==> config.mk <==
export PLATFORM = asap7
export DESIGN_NAME = vend_controller
export DESIGN_NICKNAME = d
export VERILOG_FILES = /design/src/rtl/vend_pkg.sv /design/src/rtl/coin_decode.sv /design/src/rtl/vend_controller.sv
export SDC_FILE = /design/constraint.sdc
export NUM_CORES = 1
export LEC_CHECK = 0
export BUFFER_PORTS_ARGS = -buffer_cell BUFx2_ASAP7_75t_R
export CAP_MARGIN = 20
export CORE_MARGIN = 2
export CORE_UTILIZATION = 54
export CORNER = BC
export DETAILED_ROUTE_END_ITERATION = 8
export MAX_ROUTING_LAYER = M5
export PLACE_DENSITY = 0.82
export REMOVE_ABC_BUFFERS = 1
export SETUP_SLACK_MARGIN = 20.0
export SYNTH_ARGS = -nofsm -noshare
export SYNTH_HDL_FRONTEND = slang
export SYNTH_SLANG_ARGS = --single-unit
==> constraint.sdc <==
# times in ps, capacitances in fF
create_clock -name clk -period 295 [get_ports clk]
set_clock_uncertainty 15 [all_clocks]
set_input_delay 29.5 -clock clk [delete_from_list [all_inputs] [get_ports clk]]
set_output_delay 29.5 -clock clk [all_outputs]
set_load 10 [all_outputs]
==> src/rtl/vend_pkg.sv <==
// ============================================================================
// Module      : vend_pkg
// Description : Shared state, coin encodings and greedy change selection.
// Revision    : 1.0 - initial release
// ============================================================================
`default_nettype none

package vend_pkg;

  typedef enum logic [1:0] {
    COLLECT  = 2'd0,
    DISPENSE = 2'd1,
    CHANGE   = 2'd2
  } state_t;

  localparam logic [1:0] COIN_NONE = 2'b00;
  localparam logic [1:0] COIN_1    = 2'b01;
  localparam logic [1:0] COIN_2    = 2'b10;
  localparam logic [1:0] COIN_5    = 2'b11;

  localparam logic [3:0] VAL_1 = 4'd1;
  localparam logic [3:0] VAL_2 = 4'd2;
  localparam logic [3:0] VAL_5 = 4'd5;

  function automatic logic [3:0] coin_value(input logic [1:0] code);
    case (code)
      COIN_1:  return VAL_1;
      COIN_2:  return VAL_2;
      COIN_5:  return VAL_5;
      default: return 4'd0;
    endcase
  endfunction

  // Largest coin not exceeding the credit; COIN_NONE when nothing is owed.
  function automatic logic [1:0] greedy_coin(input logic [3:0] credit);
    if (credit >= VAL_5)      return COIN_5;
    else if (credit >= VAL_2) return COIN_2;
    else if (credit >= VAL_1) return COIN_1;
    else                      return COIN_NONE;
  endfunction

endpackage

`default_nettype wire

==> src/rtl/coin_decode.sv <==
// ============================================================================
// Module      : coin_decode
// Description : Converts a coin-slot code into its rupee value.
// Revision    : 1.0 - initial release
// ============================================================================
`default_nettype none

module coin_decode
  import vend_pkg::*;
(
  input  logic [1:0] i_coin,
  output logic [3:0] o_value
);

  assign o_value = coin_value(i_coin);

endmodule

`default_nettype wire

==> src/rtl/vend_controller.sv <==
// ============================================================================
// Module      : vend_controller
// Description : Coin credit accumulation, purchase validation, greedy change.
// Revision    : 1.0 - initial release
// ============================================================================
`default_nettype none

module vend_controller
  import vend_pkg::*;
#(
  parameter int PRICE      = 7,
  parameter int MAX_CREDIT = 15
) (
  input  logic       clk,
  input  logic       rst,
  input  logic [1:0] coin,
  input  logic       select,
  input  logic       cancel,
  output logic [3:0] credit,
  output logic       dispense,
  output logic       change_valid,
  output logic [1:0] change_coin,
  output logic       coin_reject,
  output logic       busy
);

  localparam logic [3:0] c_price = 4'(PRICE);
  localparam logic [4:0] c_max   = 5'(MAX_CREDIT);

  if (PRICE < 1 || PRICE > MAX_CREDIT || MAX_CREDIT > 15) begin : g_param_check
    $error("vend_controller: illegal PRICE/MAX_CREDIT combination");
  end

  state_t     r_state;
  logic [3:0] r_credit;
  logic       r_reject;

  logic [3:0] w_coin_val;
  logic [4:0] w_sum;
  logic [1:0] w_change_coin;
  logic [3:0] w_change_val;
  logic       w_coin_in;

  coin_decode u_coin_decode (
    .i_coin  (coin),
    .o_value (w_coin_val)
  );

  // Widened add so an overflowing coin is detected rather than wrapped.
  assign w_sum         = {1'b0, r_credit} + {1'b0, w_coin_val};
  assign w_change_coin = greedy_coin(r_credit);
  assign w_change_val  = coin_value(w_change_coin);
  assign w_coin_in     = (coin != COIN_NONE);

  always_ff @(posedge clk) begin
    if (rst) begin
      r_state  <= COLLECT;
      r_credit <= 4'd0;
      r_reject <= 1'b0;
    end else begin
      r_reject <= 1'b0;
      case (r_state)
        COLLECT: begin
          if (cancel) begin
            if (r_credit != 4'd0) r_state <= CHANGE;
            r_reject <= w_coin_in;
          end else if (select) begin
            if (r_credit >= c_price) begin
              r_credit <= r_credit - c_price;
              r_state  <= DISPENSE;
            end
            r_reject <= w_coin_in;
          end else if (w_coin_in) begin
            if (w_sum <= c_max) r_credit <= w_sum[3:0];
            else                r_reject <= 1'b1;
          end
        end
        DISPENSE: begin
          r_state  <= (r_credit != 4'd0) ? CHANGE : COLLECT;
          r_reject <= w_coin_in;
        end
        CHANGE: begin
          r_credit <= r_credit - w_change_val;
          if (r_credit == w_change_val) r_state <= COLLECT;
          r_reject <= w_coin_in;
        end
        default: r_state <= COLLECT;
      endcase
    end
  end

  assign credit       = r_credit;
  assign dispense     = (r_state == DISPENSE);
  assign change_valid = (r_state == CHANGE);
  assign change_coin  = (r_state == CHANGE) ? w_change_coin : COIN_NONE;
  assign coin_reject  = r_reject;
  assign busy         = (r_state != COLLECT);

endmodule

`default_nettype wire
==> run_summary.xml, run 1 <==
<?xml version="1.0" encoding="UTF-8"?>
<metrics>
  <group name="run_status">
    <metric name="outcome" unit="">finished clean</metric>
  </group>
  <group name="sta">
    <metric name="achievable-frequency" unit="MHz">4430</metric>
    <metric name="worst_path_setup_slack_after_routing" unit="ps">69.4</metric>
    <metric name="slew_viol_final" unit="">0</metric>
    <metric name="worst_slew_margin_rel" unit="%">77.2</metric>
    <metric name="finalHoldWorstSlack" unit="ps">5.20</metric>
    <metric name="final_min_period_over_clock_period" unit="%">76.5</metric>
    <metric name="rsz_0062_raised_after_global_routing" unit="">no</metric>
    <metric name="timing.final.crit_period" unit="ps">226</metric>
    <metric name="setup-tns-final" unit="ps">0</metric>
    <metric name="finalHoldViolations" unit="">0</metric>
    <metric name="final-setup-viol-count" unit="">0</metric>
    <metric name="worst-slew-pin-transition" unit="ps">73.1</metric>
  </group>
  <group name="synth">
    <metric name="yosys.area.top_type" unit="">DFFHQNx1_ASAP7_75t_R</metric>
    <metric name="synth_top_cells_by_area" unit="">DFFHQNx1_ASAP7_75t_R (21%), AO21x1_ASAP7_75t_R (8.9%), NOR2x1_ASAP7_75t_R (8.0%), OA211x2_ASAP7_75t_R (7.1%), OAI21x1_ASAP7_75t_R (4.7%)</metric>
    <metric name="postSynthRegisterBits" unit="">7</metric>
    <metric name="avgSynthCellArea" unit="µm²">0.108</metric>
    <metric name="post-synth-top-area-fraction" unit="%">20.7</metric>
    <metric name="synth-seq-area-share" unit="%">20.7</metric>
    <metric name="syn_area" unit="µm²">9.87</metric>
    <metric name="yosysUniqueCellTypes" unit="">25</metric>
    <metric name="synthesis.yosys.warnings" unit="">1</metric>
    <metric name="netlist_instances" unit="">91</metric>
  </group>
  <group name="final_layout">
    <metric name="layout_common_cells" unit="">BUFx2_ASAP7_75t_R (20), INVx1_ASAP7_75t_R (10), AO21x1_ASAP7_75t_R (10)</metric>
    <metric name="finish.utilization" unit="%">68.4</metric>
    <metric name="drive_above_1_share" unit="%">41.5</metric>
    <metric name="mostFrequentLayoutCell" unit="">BUFx2_ASAP7_75t_R</metric>
    <metric name="nNetsFinal" unit="">114</metric>
    <metric name="syn_to_final_growth" unit="%">18.2</metric>
    <metric name="n_antenna_cell" unit="">0</metric>
    <metric name="final_cell_count_no_fill" unit="">136</metric>
  </group>
  <group name="clocking">
    <metric name="cts.clk_slew.worst_paths" unit="ps">10</metric>
    <metric name="clk_latency" unit="ps">28</metric>
    <metric name="cts.sink_count" unit="">7</metric>
    <metric name="clock_path_buffers" unit="">2</metric>
    <metric name="cts_tree" unit="">done</metric>
    <metric name="cts-resized-gates" unit="">0</metric>
    <metric name="clock_tree.htree_level_count" unit="">1</metric>
    <metric name="ctsRootBufferMaster" unit="">BUFx2_ASAP7_75t_R</metric>
    <metric name="cts_made_buffers" unit="">3</metric>
  </group>
  <group name="power_and_ir_drop">
    <metric name="cellPowerDensity" unit="nW/µm²">17600</metric>
    <metric name="p_leak" unit="µW">0.00714</metric>
    <metric name="worst_voltage_drop_across_the_vdd_grid" unit="V">0.00528</metric>
  </group>
  <group name="setup_path">
    <metric name="cp_slowest_stage_delay" unit="ps">39</metric>
    <metric name="slowest_cp_cell" unit="">DFFHQNx1_ASAP7_75t_R</metric>
    <metric name="critical_path_buf_inv_count" unit="">1</metric>
    <metric name="worst_path_dominant_cell_family" unit="">simple AND/OR/NAND/NOR gates</metric>
    <metric name="critPathArrivalTime" unit="ps">237</metric>
    <metric name="critical_path.max_fanout" unit="">3</metric>
    <metric name="end_kind" unit="">flop</metric>
    <metric name="cp_cell_sequence" unit="">INVx1 -&gt; NAND2x1 -&gt; OA21x2 -&gt; OR2x2 -&gt; FAx1 -&gt; NOR2x1 -&gt; OR3x1 -&gt; AO21x1 -&gt; OR2x2 -&gt; OA211x2</metric>
    <metric name="critical-path-top-cell-by-count" unit="">OR2x2_ASAP7_75t_R</metric>
    <metric name="required" unit="ps">306</metric>
    <metric name="critPathLaunchType" unit="">flop</metric>
    <metric name="crit_type" unit="">reg -&gt; reg</metric>
  </group>
  <group name="floorplan">
    <metric name="rows" unit="">15</metric>
    <metric name="io_pins" unit="">16</metric>
    <metric name="die_h" unit="µm">8.28</metric>
    <metric name="design.die.area" unit="µm²">68.5</metric>
    <metric name="initial_core_util" unit="%">57.9</metric>
    <metric name="dieWidth" unit="µm">8.28</metric>
    <metric name="coreArea" unit="µm²">17.1</metric>
  </group>
  <group name="drt">
    <metric name="drt-vias-per-instance" unit="">5.98</metric>
    <metric name="drt-m2-wl" unit="µm">79</metric>
    <metric name="dr_wl_m4" unit="µm">22</metric>
    <metric name="drtIter0Drc" unit="">25</metric>
    <metric name="detailedRoute.firstPassIterationCount" unit="">4</metric>
    <metric name="avgRoutedWirePerCell" unit="µm">1.54</metric>
    <metric name="detail_route_antenna_nets" unit="">0</metric>
    <metric name="remaining_drc_errors" unit="">0</metric>
    <metric name="detailroute.via_count" unit="">813</metric>
    <metric name="m3_length" unit="µm">96</metric>
    <metric name="wl" unit="µm">209</metric>
  </group>
  <group name="placed_design">
    <metric name="placement.io_buffers" unit="">15</metric>
    <metric name="gp_congestion" unit="">0.547</metric>
    <metric name="numPlacedInstances" unit="">131</metric>
    <metric name="dpl.hpwl" unit="µm">169</metric>
    <metric name="post-place-ws" unit="ps">63.7</metric>
  </group>
  <group name="global_route">
    <metric name="grt_use_total" unit="%">5.00</metric>
    <metric name="largest_net_degree_at_the_start_of_global_routing" unit="">13</metric>
    <metric name="global_route.overflow_total" unit="">0</metric>
    <metric name="grt_first_pass_wirelength" unit="µm">345</metric>
    <metric name="grt_pass1_vias" unit="">800</metric>
  </group>
  <group name="worst_hold_path">
    <metric name="min_path_type" unit="">in -&gt; reg</metric>
  </group>
  <group name="job">
    <metric name="maxCapViolations" unit="">0</metric>
  </group>
</metrics>
==> cell families (layout without fill, tap and decap cells) <==
family | Yosys count | in the layout | synth area share (%)
AOI/OAI and AO/OA | 27 | 27 | 29.1
xor gates and xnor gates | 2 | 2 | 3.25
and+or+nand+nor | 35 | 35 | 32.3
adders and majority gates | 1 | 1 | 2.07
buffers and inverters | 19 | 34 | 12.6
DFF | 7 | 7 | 20.7
==> tightest hold or removal path: stages <==
cell               delay, ps
BUFx2_ASAP7_75t_R         13
OR4x1_ASAP7_75t_R         11
INVx1_ASAP7_75t_R          5
==> path summary, 6_finish.rpt <==
check        startpoint     endpoint  slack [ps]  cells past startpoint
min              cancel   r_state[0]           5                      3
max reg2reg   credit[0]    credit[3]          69                     10
min reg2reg  r_state[1]  coin_reject          47                      1
max           credit[0]    credit[3]          69                     10
==> metrics by stage <==
stage | power (µW) | area, µm²
3_3_place_gp | 174 | 11.3
6_report | 205 | 11.7
4_1_cts | 205 | 11.7
2_1_floorplan | 154 | 9.24
5_1_grt | 211 | 11.7
3_5_place_dp | 174 | 11.3
==> final cells by class <==
type	instances	area, µm²
tap	30	0.875
multi-input combinational	65	6.59
sequential	7	2.04
clock buffer	4	0.292
fill	108	5.39
timing repair buffer	17	1.25
inverter	13	0.612
==> power breakdown <==
group	total, µW	switching, µW	internal (µW)
Combinational	117	68.4	48.6
Sequential	56.5	11.9	44.6
Clock	31.3	13.5	17.8
Total	205	93.8	111
==> cell usage after synthesis <==
cell / number
INVx2_ASAP7_75t_R: 3
OAI21x1_ASAP7_75t_R: 4
OR4x1_ASAP7_75t_R: 2
OR3x1_ASAP7_75t_R: 4
OR3x2_ASAP7_75t_R: 1
INVx1_ASAP7_75t_R: 10
OA21x2_ASAP7_75t_R: 3
AO21x1_ASAP7_75t_R: 10
FAx1_ASAP7_75t_R: 1
BUFx4f_ASAP7_75t_R: 1
BUFx2_ASAP7_75t_R: 3
NOR2x1_ASAP7_75t_R: 9
NAND2x1_ASAP7_75t_R: 5
AOI211x1_ASAP7_75t_R: 1
AO32x1_ASAP7_75t_R: 2
AND2x2_ASAP7_75t_R: 4
AND3x1_ASAP7_75t_R: 5
OA211x2_ASAP7_75t_R: 6
OR2x2_ASAP7_75t_R: 3
DFFHQNx1_ASAP7_75t_R: 7
BUFx6f_ASAP7_75t_R: 2
AND5x1_ASAP7_75t_R: 1
AOI21x1_ASAP7_75t_R: 1
NAND2x2_ASAP7_75t_R: 1
XNOR2x2_ASAP7_75t_R: 2
==> layer usage <==
layer  share of wire [%]  GRT usage, %  vias to the layer above
M1                     -             -                      336
M2                    38          7.58                      429
M3                    46          7.16                       40
M4                    11          2.24                        8
M5                   5.3          1.84                        0
M6                     0             -                        0
M7                     0             -                        -
==> registers in the layout, summed over array words and instances (netlist names) <==
register and count:
coin_reject 1, credit 4, r_state 2
==> what timing repair did <==
action                                 4_1_cts  5_1_grt
setup buffers                                0        0
endpoints found under the hold margin        1        0
hold buffers                                 1        0
(Power assumes the default switching activity.)
==> run 2, diff against run 1 <==
--- a/config.mk
+++ b/config.mk
@@ -8,11 +8,11 @@
 export BUFFER_PORTS_ARGS = -buffer_cell BUFx2_ASAP7_75t_R
 export CAP_MARGIN = 20
 export CORE_MARGIN = 2
-export CORE_UTILIZATION = 54
+export CORE_UTILIZATION = 48
 export CORNER = BC
 export DETAILED_ROUTE_END_ITERATION = 8
 export MAX_ROUTING_LAYER = M5
-export PLACE_DENSITY = 0.82
+export PLACE_DENSITY = 0.77
 export REMOVE_ABC_BUFFERS = 1
 export SETUP_SLACK_MARGIN = 20.0
 export SYNTH_ARGS = -nofsm -noshare
==> constraint.sdc (replaced) <==
# times in ps, capacitances in fF
create_clock -name clk -period 180 [get_ports clk]
set_clock_uncertainty 15 [all_clocks]
set_input_delay 18 -clock clk [delete_from_list [all_inputs] [get_ports clk]]
set_output_delay 18 -clock clk [all_outputs]
set_load 10 [all_outputs]
==> run 2 against run 1 <==
The flow now finishes with violations (negative setup slack); sequential share of layout area shrank 5.9 points; worst setup slack lost 120 ps; total power grew 140%; cell count grew 32%; non-clock buffer count grew 42; combinational power grew to 3.1 times the previous value; fmax shrank 0.34%; clock-buffer cell count is the same; global-route usage grew 1.9 points; utilization grew 23 points; flip-flop and latch count is the same; critical path depth is the same.
==> run_summary.xml, run 2 (synthesis results as in run 1) <==
<?xml version="1.0" encoding="UTF-8"?>
<metrics>
  <group name="run_status">
    <metric name="failed_checks" unit="">negative setup slack</metric>
    <metric name="outcome" unit="">finished, violations left</metric>
  </group>
  <group name="worst_hold_path">
    <metric name="min_path_type" unit="">in -&gt; reg</metric>
  </group>
  <group name="floorplan">
    <metric name="initial_core_util" unit="%">51.0</metric>
    <metric name="coreArea" unit="µm²">19.4</metric>
    <metric name="design.die.area" unit="µm²">72.8</metric>
    <metric name="rows" unit="">16</metric>
    <metric name="dieWidth" unit="µm">8.53</metric>
    <metric name="die_h" unit="µm">8.53</metric>
    <metric name="io_pins" unit="">16</metric>
  </group>
  <group name="sta">
    <metric name="rsz_0062_raised_after_global_routing" unit="">yes</metric>
    <metric name="timing.final.crit_period" unit="ps">226</metric>
    <metric name="final-setup-viol-count" unit="">8</metric>
    <metric name="setup-tns-final" unit="ps">-154</metric>
    <metric name="finalHoldWorstSlack" unit="ps">5.25</metric>
    <metric name="worst_slew_margin_rel" unit="%">89.1</metric>
    <metric name="slew_viol_final" unit="">0</metric>
    <metric name="worst_path_setup_slack_after_routing" unit="ps">-46.4</metric>
    <metric name="worst-slew-pin-transition" unit="ps">34.9</metric>
    <metric name="achievable-frequency" unit="MHz">4420</metric>
    <metric name="final_min_period_over_clock_period" unit="%">126</metric>
    <metric name="finalHoldViolations" unit="">0</metric>
  </group>
  <group name="setup_path">
    <metric name="end_kind" unit="">flop</metric>
    <metric name="critical_path.max_fanout" unit="">2</metric>
    <metric name="required" unit="ps">192</metric>
    <metric name="crit_type" unit="">reg -&gt; reg</metric>
    <metric name="critPathLaunchType" unit="">flop</metric>
    <metric name="critPathArrivalTime" unit="ps">238</metric>
  </group>
  <group name="clocking">
    <metric name="clk_latency" unit="ps">29</metric>
    <metric name="cts_made_buffers" unit="">3</metric>
    <metric name="clock_path_buffers" unit="">2</metric>
    <metric name="cts_tree" unit="">done</metric>
    <metric name="cts.clk_slew.worst_paths" unit="ps">13</metric>
    <metric name="ctsRootBufferMaster" unit="">BUFx2_ASAP7_75t_R</metric>
    <metric name="cts.sink_count" unit="">7</metric>
    <metric name="clock_tree.htree_level_count" unit="">1</metric>
  </group>
  <group name="drt">
    <metric name="drtIter0Drc" unit="">26</metric>
    <metric name="dr.max_layer_used" unit="">M5</metric>
    <metric name="detail_route_antenna_nets" unit="">0</metric>
    <metric name="wl" unit="µm">370</metric>
    <metric name="detailroute.via_count" unit="">1146</metric>
    <metric name="detailedRoute.firstPassIterationCount" unit="">4</metric>
    <metric name="dr_wl_m4" unit="µm">42</metric>
    <metric name="remaining_drc_errors" unit="">0</metric>
    <metric name="m3_length" unit="µm">199</metric>
    <metric name="avgRoutedWirePerCell" unit="µm">2.06</metric>
    <metric name="drt-m2-wl" unit="µm">116</metric>
    <metric name="drt-vias-per-instance" unit="">6.37</metric>
  </group>
  <group name="final_layout">
    <metric name="largest_register_ff_count" unit="">4</metric>
    <metric name="fillCellCount" unit="">63</metric>
    <metric name="drive_above_1_share" unit="%">63.5</metric>
    <metric name="layout_common_cells" unit="">BUFx3_ASAP7_75t_R (30), BUFx6f_ASAP7_75t_R (14), BUFx2_ASAP7_75t_R (13)</metric>
    <metric name="n_antenna_cell" unit="">0</metric>
    <metric name="nNetsFinal" unit="">156</metric>
    <metric name="design_area" unit="µm²">17.7</metric>
    <metric name="syn_to_final_growth" unit="%">79.5</metric>
    <metric name="mostFrequentLayoutCell" unit="">BUFx3_ASAP7_75t_R</metric>
  </group>
  <group name="job">
    <metric name="maxCapViolations" unit="">0</metric>
  </group>
  <group name="power_and_ir_drop">
    <metric name="power.clock.fraction" unit="%">11.0</metric>
    <metric name="combPwrFrac" unit="%">73.0</metric>
    <metric name="report.power.total" unit="µW">495</metric>
    <metric name="cellPowerDensity" unit="nW/µm²">28000</metric>
    <metric name="worst_voltage_drop_across_the_vdd_grid" unit="V">0.0107</metric>
    <metric name="netSwitchingFraction" unit="%">40.5</metric>
    <metric name="p_leak" unit="µW">0.0145</metric>
    <metric name="sequentialPowerShare" unit="%">16.0</metric>
    <metric name="cellInternalPower" unit="µW">295</metric>
    <metric name="net-switching-power" unit="µW">201</metric>
  </group>
  <group name="global_route">
    <metric name="grt_use_total" unit="%">6.92</metric>
    <metric name="grt_first_pass_wirelength" unit="µm">472</metric>
    <metric name="global_route.overflow_total" unit="">0</metric>
    <metric name="grt_pass1_vias" unit="">1027</metric>
    <metric name="largest_net_degree_at_the_start_of_global_routing" unit="">10</metric>
  </group>
  <group name="placed_design">
    <metric name="dpl.hpwl" unit="µm">204</metric>
    <metric name="gp_congestion" unit="">0.592</metric>
    <metric name="post-place-ws" unit="ps">-41.1</metric>
    <metric name="placed_area" unit="µm²">13.3</metric>
    <metric name="placement.io_buffers" unit="">15</metric>
  </group>
</metrics>
[run 2: cell count changes in the layout (fill, tap and decap cells not counted), sizes merged]
cell / before / now
BUF: 21 / 63
[run 2: routing by layer]
metal  global-route usage, %  vias up
M1                         -      420
M2                      9.52      618
M3                      11.7       93
M4                      2.21       15
M5                      2.30        0
M6                         -        0
M7                         -        -
[run 2: layout make-up]
cell class | instances | area (µm²) | share of cell area, %
multi-input combinational | 65 | 7.12 | 40.2
timing repair buffer | 59 | 6.60 | 37.3
sequential | 7 | 2.06 | 11.6
tap | 32 | 0.933 | 5.27
inverter | 13 | 0.714 | 4.03
clock buffer | 4 | 0.292 | 1.65
[run 2: critical path: stages (launching register included)]
cell and delay [ps]:
DFFHQNx1_ASAP7_75t_R 38, INVx1_ASAP7_75t_R 13, NAND2x1_ASAP7_75t_R 8, OA21x2_ASAP7_75t_R 14, OR2x2_ASAP7_75t_R 19, FAx1_ASAP7_75t_R 20
NOR2x1_ASAP7_75t_R 11, OR3x1_ASAP7_75t_R 24, AO21x1_ASAP7_75t_R 19, OR2x2_ASAP7_75t_R 17, OA211x2_ASAP7_75t_R 25
[run 2: final timing paths]
path	to	cells after the start	slack, ps	start
worst max-delay path	credit[3]	10	-46	credit[0]
worst min-delay path	r_state[0]	4	5	cancel
worst max register to register	credit[3]	10	-46	credit[0]
worst min register to register	r_state[1]	3	47	r_state[1]
[run 2: power by group through the flow]
stage,clock [µW],sequential [µW],combinational (µW)
3_3_place_gp,0,82.5,245
3_5_place_dp,0,82.6,248
4_1_cts,53.7,78.9,315
2_1_floorplan,0,93.7,158
6_report,54.6,79.2,361
5_1_grt,56.4,79.7,369
[run 2: what timing repair did]
| item | 4_1_cts | 5_1_grt |
|---|---|---|
| hold buffers | 3 | 0 |
| hold endpoints to repair | 2 | 0 |
| resized for setup | 43 | 14 |
| setup buffers | 13 | 5 |
| pin swaps | 8 | 7 |
| gates cloned | 0 | 0 |
| setup endpoints to repair | 15 | 16 |
[run 2: per-stage QoR]
| stage | utilization (%) | std cells |
|---|---|---|
| floorplan | - | 85 |
| global placement | 68.9 | 155 |
| detailed placement | 68.9 | 155 |
| CTS | 85.1 | 175 |
| global route | 91.5 | 180 |
| finish | 91.5 | 180 |
==> run 3, diff against run 2 <==
--- a/config.mk
+++ b/config.mk
@@ -7,8 +7,10 @@
 export LEC_CHECK = 0
 export BUFFER_PORTS_ARGS = -buffer_cell BUFx2_ASAP7_75t_R
 export CAP_MARGIN = 20
+export CELL_PAD_IN_SITES_DETAIL_PLACEMENT = 1
+export CELL_PAD_IN_SITES_GLOBAL_PLACEMENT = 2
 export CORE_MARGIN = 2
-export CORE_UTILIZATION = 48
+export CORE_UTILIZATION = 29
 export CORNER = BC
 export DETAILED_ROUTE_END_ITERATION = 8
 export MAX_ROUTING_LAYER = M5
==> run 3 against run 2 <==
The run still ends with negative setup slack unresolved; global-route usage fell by 1.5 points; clock-buffer cell count did not move; critical path depth did not move; fmax rose by 6.2%; first-iteration DRC count fell by 73%; critical path type unchanged.
==> run_summary.xml, run 3 (synthesis results as in run 1) <==
<?xml version="1.0" encoding="UTF-8"?>
<metrics>
  <group name="run_status">
    <metric name="outcome" unit="">finished, violations left</metric>
    <metric name="failed_checks" unit="">negative setup slack</metric>
  </group>
  <group name="placed_design">
    <metric name="dpl.hpwl" unit="µm">229</metric>
    <metric name="placement.io_buffers" unit="">15</metric>
    <metric name="gp_congestion" unit="">0.521</metric>
    <metric name="numPlacedInstances" unit="">170</metric>
    <metric name="post-place-ws" unit="ps">-40.8</metric>
  </group>
  <group name="final_layout">
    <metric name="drive_above_1_share" unit="%">64.1</metric>
    <metric name="fillCellCount" unit="">265</metric>
    <metric name="largest_register_ff_count" unit="">4</metric>
    <metric name="nNetsFinal" unit="">161</metric>
    <metric name="mostFrequentLayoutCell" unit="">BUFx3_ASAP7_75t_R</metric>
    <metric name="multi_input_area" unit="µm²">7.00</metric>
    <metric name="n_antenna_cell" unit="">0</metric>
    <metric name="final_cell_count_no_fill" unit="">195</metric>
    <metric name="finish.utilization" unit="%">57.1</metric>
    <metric name="layout.area.seq" unit="µm²">2.06</metric>
    <metric name="layout_common_cells" unit="">BUFx3_ASAP7_75t_R (30), BUFx6f_ASAP7_75t_R (19), BUFx2_ASAP7_75t_R (13)</metric>
    <metric name="syn_to_final_growth" unit="%">89.5</metric>
  </group>
  <group name="sta">
    <metric name="timing.final.crit_period" unit="ps">213</metric>
    <metric name="finalHoldWorstSlack" unit="ps">8.00</metric>
    <metric name="slew_viol_final" unit="">0</metric>
    <metric name="final_min_period_over_clock_period" unit="%">118</metric>
    <metric name="achievable-frequency" unit="MHz">4690</metric>
    <metric name="worst_path_setup_slack_after_routing" unit="ps">-33.2</metric>
    <metric name="rsz_0062_raised_after_global_routing" unit="">yes</metric>
    <metric name="worst-slew-pin-transition" unit="ps">35.4</metric>
    <metric name="worst_slew_margin_rel" unit="%">88.9</metric>
    <metric name="finalHoldViolations" unit="">0</metric>
    <metric name="final-setup-viol-count" unit="">8</metric>
  </group>
  <group name="floorplan">
    <metric name="rows" unit="">21</metric>
    <metric name="dieWidth" unit="µm">9.83</metric>
    <metric name="die_h" unit="µm">9.83</metric>
    <metric name="design.die.area" unit="µm²">96.7</metric>
    <metric name="coreArea" unit="µm²">32.8</metric>
    <metric name="io_pins" unit="">16</metric>
    <metric name="initial_core_util" unit="%">30.1</metric>
  </group>
  <group name="clocking">
    <metric name="clk_latency" unit="ps">28</metric>
    <metric name="ctsRootBufferMaster" unit="">BUFx2_ASAP7_75t_R</metric>
    <metric name="cts_made_buffers" unit="">3</metric>
    <metric name="cts.sink_count" unit="">7</metric>
    <metric name="cts_tree" unit="">done</metric>
    <metric name="cts.clk_slew.worst_paths" unit="ps">13</metric>
    <metric name="clock_path_buffers" unit="">2</metric>
    <metric name="clock_tree.htree_level_count" unit="">1</metric>
  </group>
  <group name="setup_path">
    <metric name="critPathArrivalTime" unit="ps">227</metric>
    <metric name="critical_path_buf_inv_count" unit="">1</metric>
    <metric name="cp_cell_sequence" unit="">INVx1 -&gt; NAND2x1 -&gt; OA21x2 -&gt; OR2x2 -&gt; FAx1 -&gt; NOR2x1 -&gt; OR3x1 -&gt; AO21x1 -&gt; OR2x2 -&gt; OA211x2</metric>
    <metric name="worst_path_dominant_cell_family" unit="">simple AND/OR/NAND/NOR gates</metric>
    <metric name="critical_path.max_fanout" unit="">2</metric>
    <metric name="required" unit="ps">194</metric>
    <metric name="crit_type" unit="">reg -&gt; reg</metric>
    <metric name="critical-path-top-cell-by-count" unit="">OR2x2_ASAP7_75t_R</metric>
    <metric name="slowest_cp_cell" unit="">DFFHQNx1_ASAP7_75t_R</metric>
    <metric name="cp_slowest_stage_delay" unit="ps">38</metric>
    <metric name="end_kind" unit="">flop</metric>
    <metric name="critPathLaunchType" unit="">flop</metric>
  </group>
  <group name="drt">
    <metric name="drtIter0Drc" unit="">7</metric>
    <metric name="drt-vias-per-instance" unit="">5.50</metric>
    <metric name="remaining_drc_errors" unit="">0</metric>
    <metric name="detailroute.via_count" unit="">1073</metric>
    <metric name="avgRoutedWirePerCell" unit="µm">1.83</metric>
    <metric name="detail_route_antenna_nets" unit="">0</metric>
    <metric name="detailedRoute.firstPassIterationCount" unit="">2</metric>
    <metric name="wl" unit="µm">356</metric>
  </group>
  <group name="power_and_ir_drop">
    <metric name="p_leak" unit="µW">0.0159</metric>
    <metric name="worst_voltage_drop_across_the_vdd_grid" unit="V">0.0106</metric>
    <metric name="combPwrFrac" unit="%">73.5</metric>
    <metric name="netSwitchingFraction" unit="%">39.1</metric>
    <metric name="net-switching-power" unit="µW">196</metric>
    <metric name="sequentialPowerShare" unit="%">15.7</metric>
    <metric name="cellPowerDensity" unit="nW/µm²">26700</metric>
    <metric name="cellInternalPower" unit="µW">304</metric>
    <metric name="report.power.total" unit="µW">500</metric>
    <metric name="power.clock.fraction" unit="%">10.8</metric>
  </group>
  <group name="global_route">
    <metric name="grt_use_total" unit="%">5.46</metric>
    <metric name="grt_first_pass_wirelength" unit="µm">515</metric>
    <metric name="global_route.overflow_total" unit="">0</metric>
    <metric name="largest_net_degree_at_the_start_of_global_routing" unit="">10</metric>
    <metric name="grt_pass1_vias" unit="">1064</metric>
  </group>
  <group name="job">
    <metric name="maxCapViolations" unit="">0</metric>
  </group>
  <group name="worst_hold_path">
    <metric name="min_path_type" unit="">in -&gt; reg</metric>
  </group>
</metrics>
## run 3: worst paths after layout
| path | start | end | slack, ps | cells past startpoint |
|---|---|---|---|---|
| min reg2reg | r_state[1] | r_state[1] | 44 | 3 |
| max reg2reg | credit[0] | credit[3] | -33 | 10 |
| min | cancel | r_state[0] | 8 | 4 |
| max | credit[0] | credit[3] | -33 | 10 |
## run 3: metrics by stage
stage               TNS, ps  cell area, µm²
floorplan              -309            9.24
global placement       -119            14.1
detailed placement     -128            14.1
CTS                    -112            17.3
global route           -173            18.7
finish                 -137            18.7
## run 3: power groups by stage
| stage | Clock (µW) | Combinational, µW | Sequential (µW) |
|---|---|---|---|
| 2_1_floorplan | 0 | 158 | 93.7 |
| 3_3_place_gp | 0 | 258 | 81.4 |
| 3_5_place_dp | 0 | 260 | 81.6 |
| 4_1_cts | 53.5 | 326 | 77.8 |
| 5_1_grt | 56.5 | 380 | 79.0 |
| 6_report | 53.8 | 368 | 78.7 |
## run 3: final cells by class
class | instances | share of cell area, %
Clock buffer | 4 | 1.56
Inverter | 13 | 3.51
Multi-Input combinational cell | 65 | 37.4
Sequential cell | 7 | 11.0
Tap cell | 42 | 6.55
Timing Repair Buffer | 64 | 40.0
## run 3: repair_timing
item / 4_1_cts / 5_1_grt
resized for setup: 41 / 16
setup endpoints to repair: 15 / 16
cloned: 0 / 0
setup buffers: 13 / 5
endpoints found under the hold margin: 2 / 0
hold buffers: 3 / 0
pin swaps: 8 / 8
## run 3: worst min-delay path, stage by stage
cell and delay, ps:
BUFx2_ASAP7_75t_R 10, BUFx2_ASAP7_75t_R 15, OR4x1_ASAP7_75t_R 11, INVx1_ASAP7_75t_R 5
## run 3: routing by layer
metal	wire (µm)	GRT usage [%]	vias up
M4	27	1.44	11
M2	125	7.91	585
M3	190	9.25	47
M1	-	-	430
M7	0	-	-
M5	12	1.64	0
M6	0	-	0
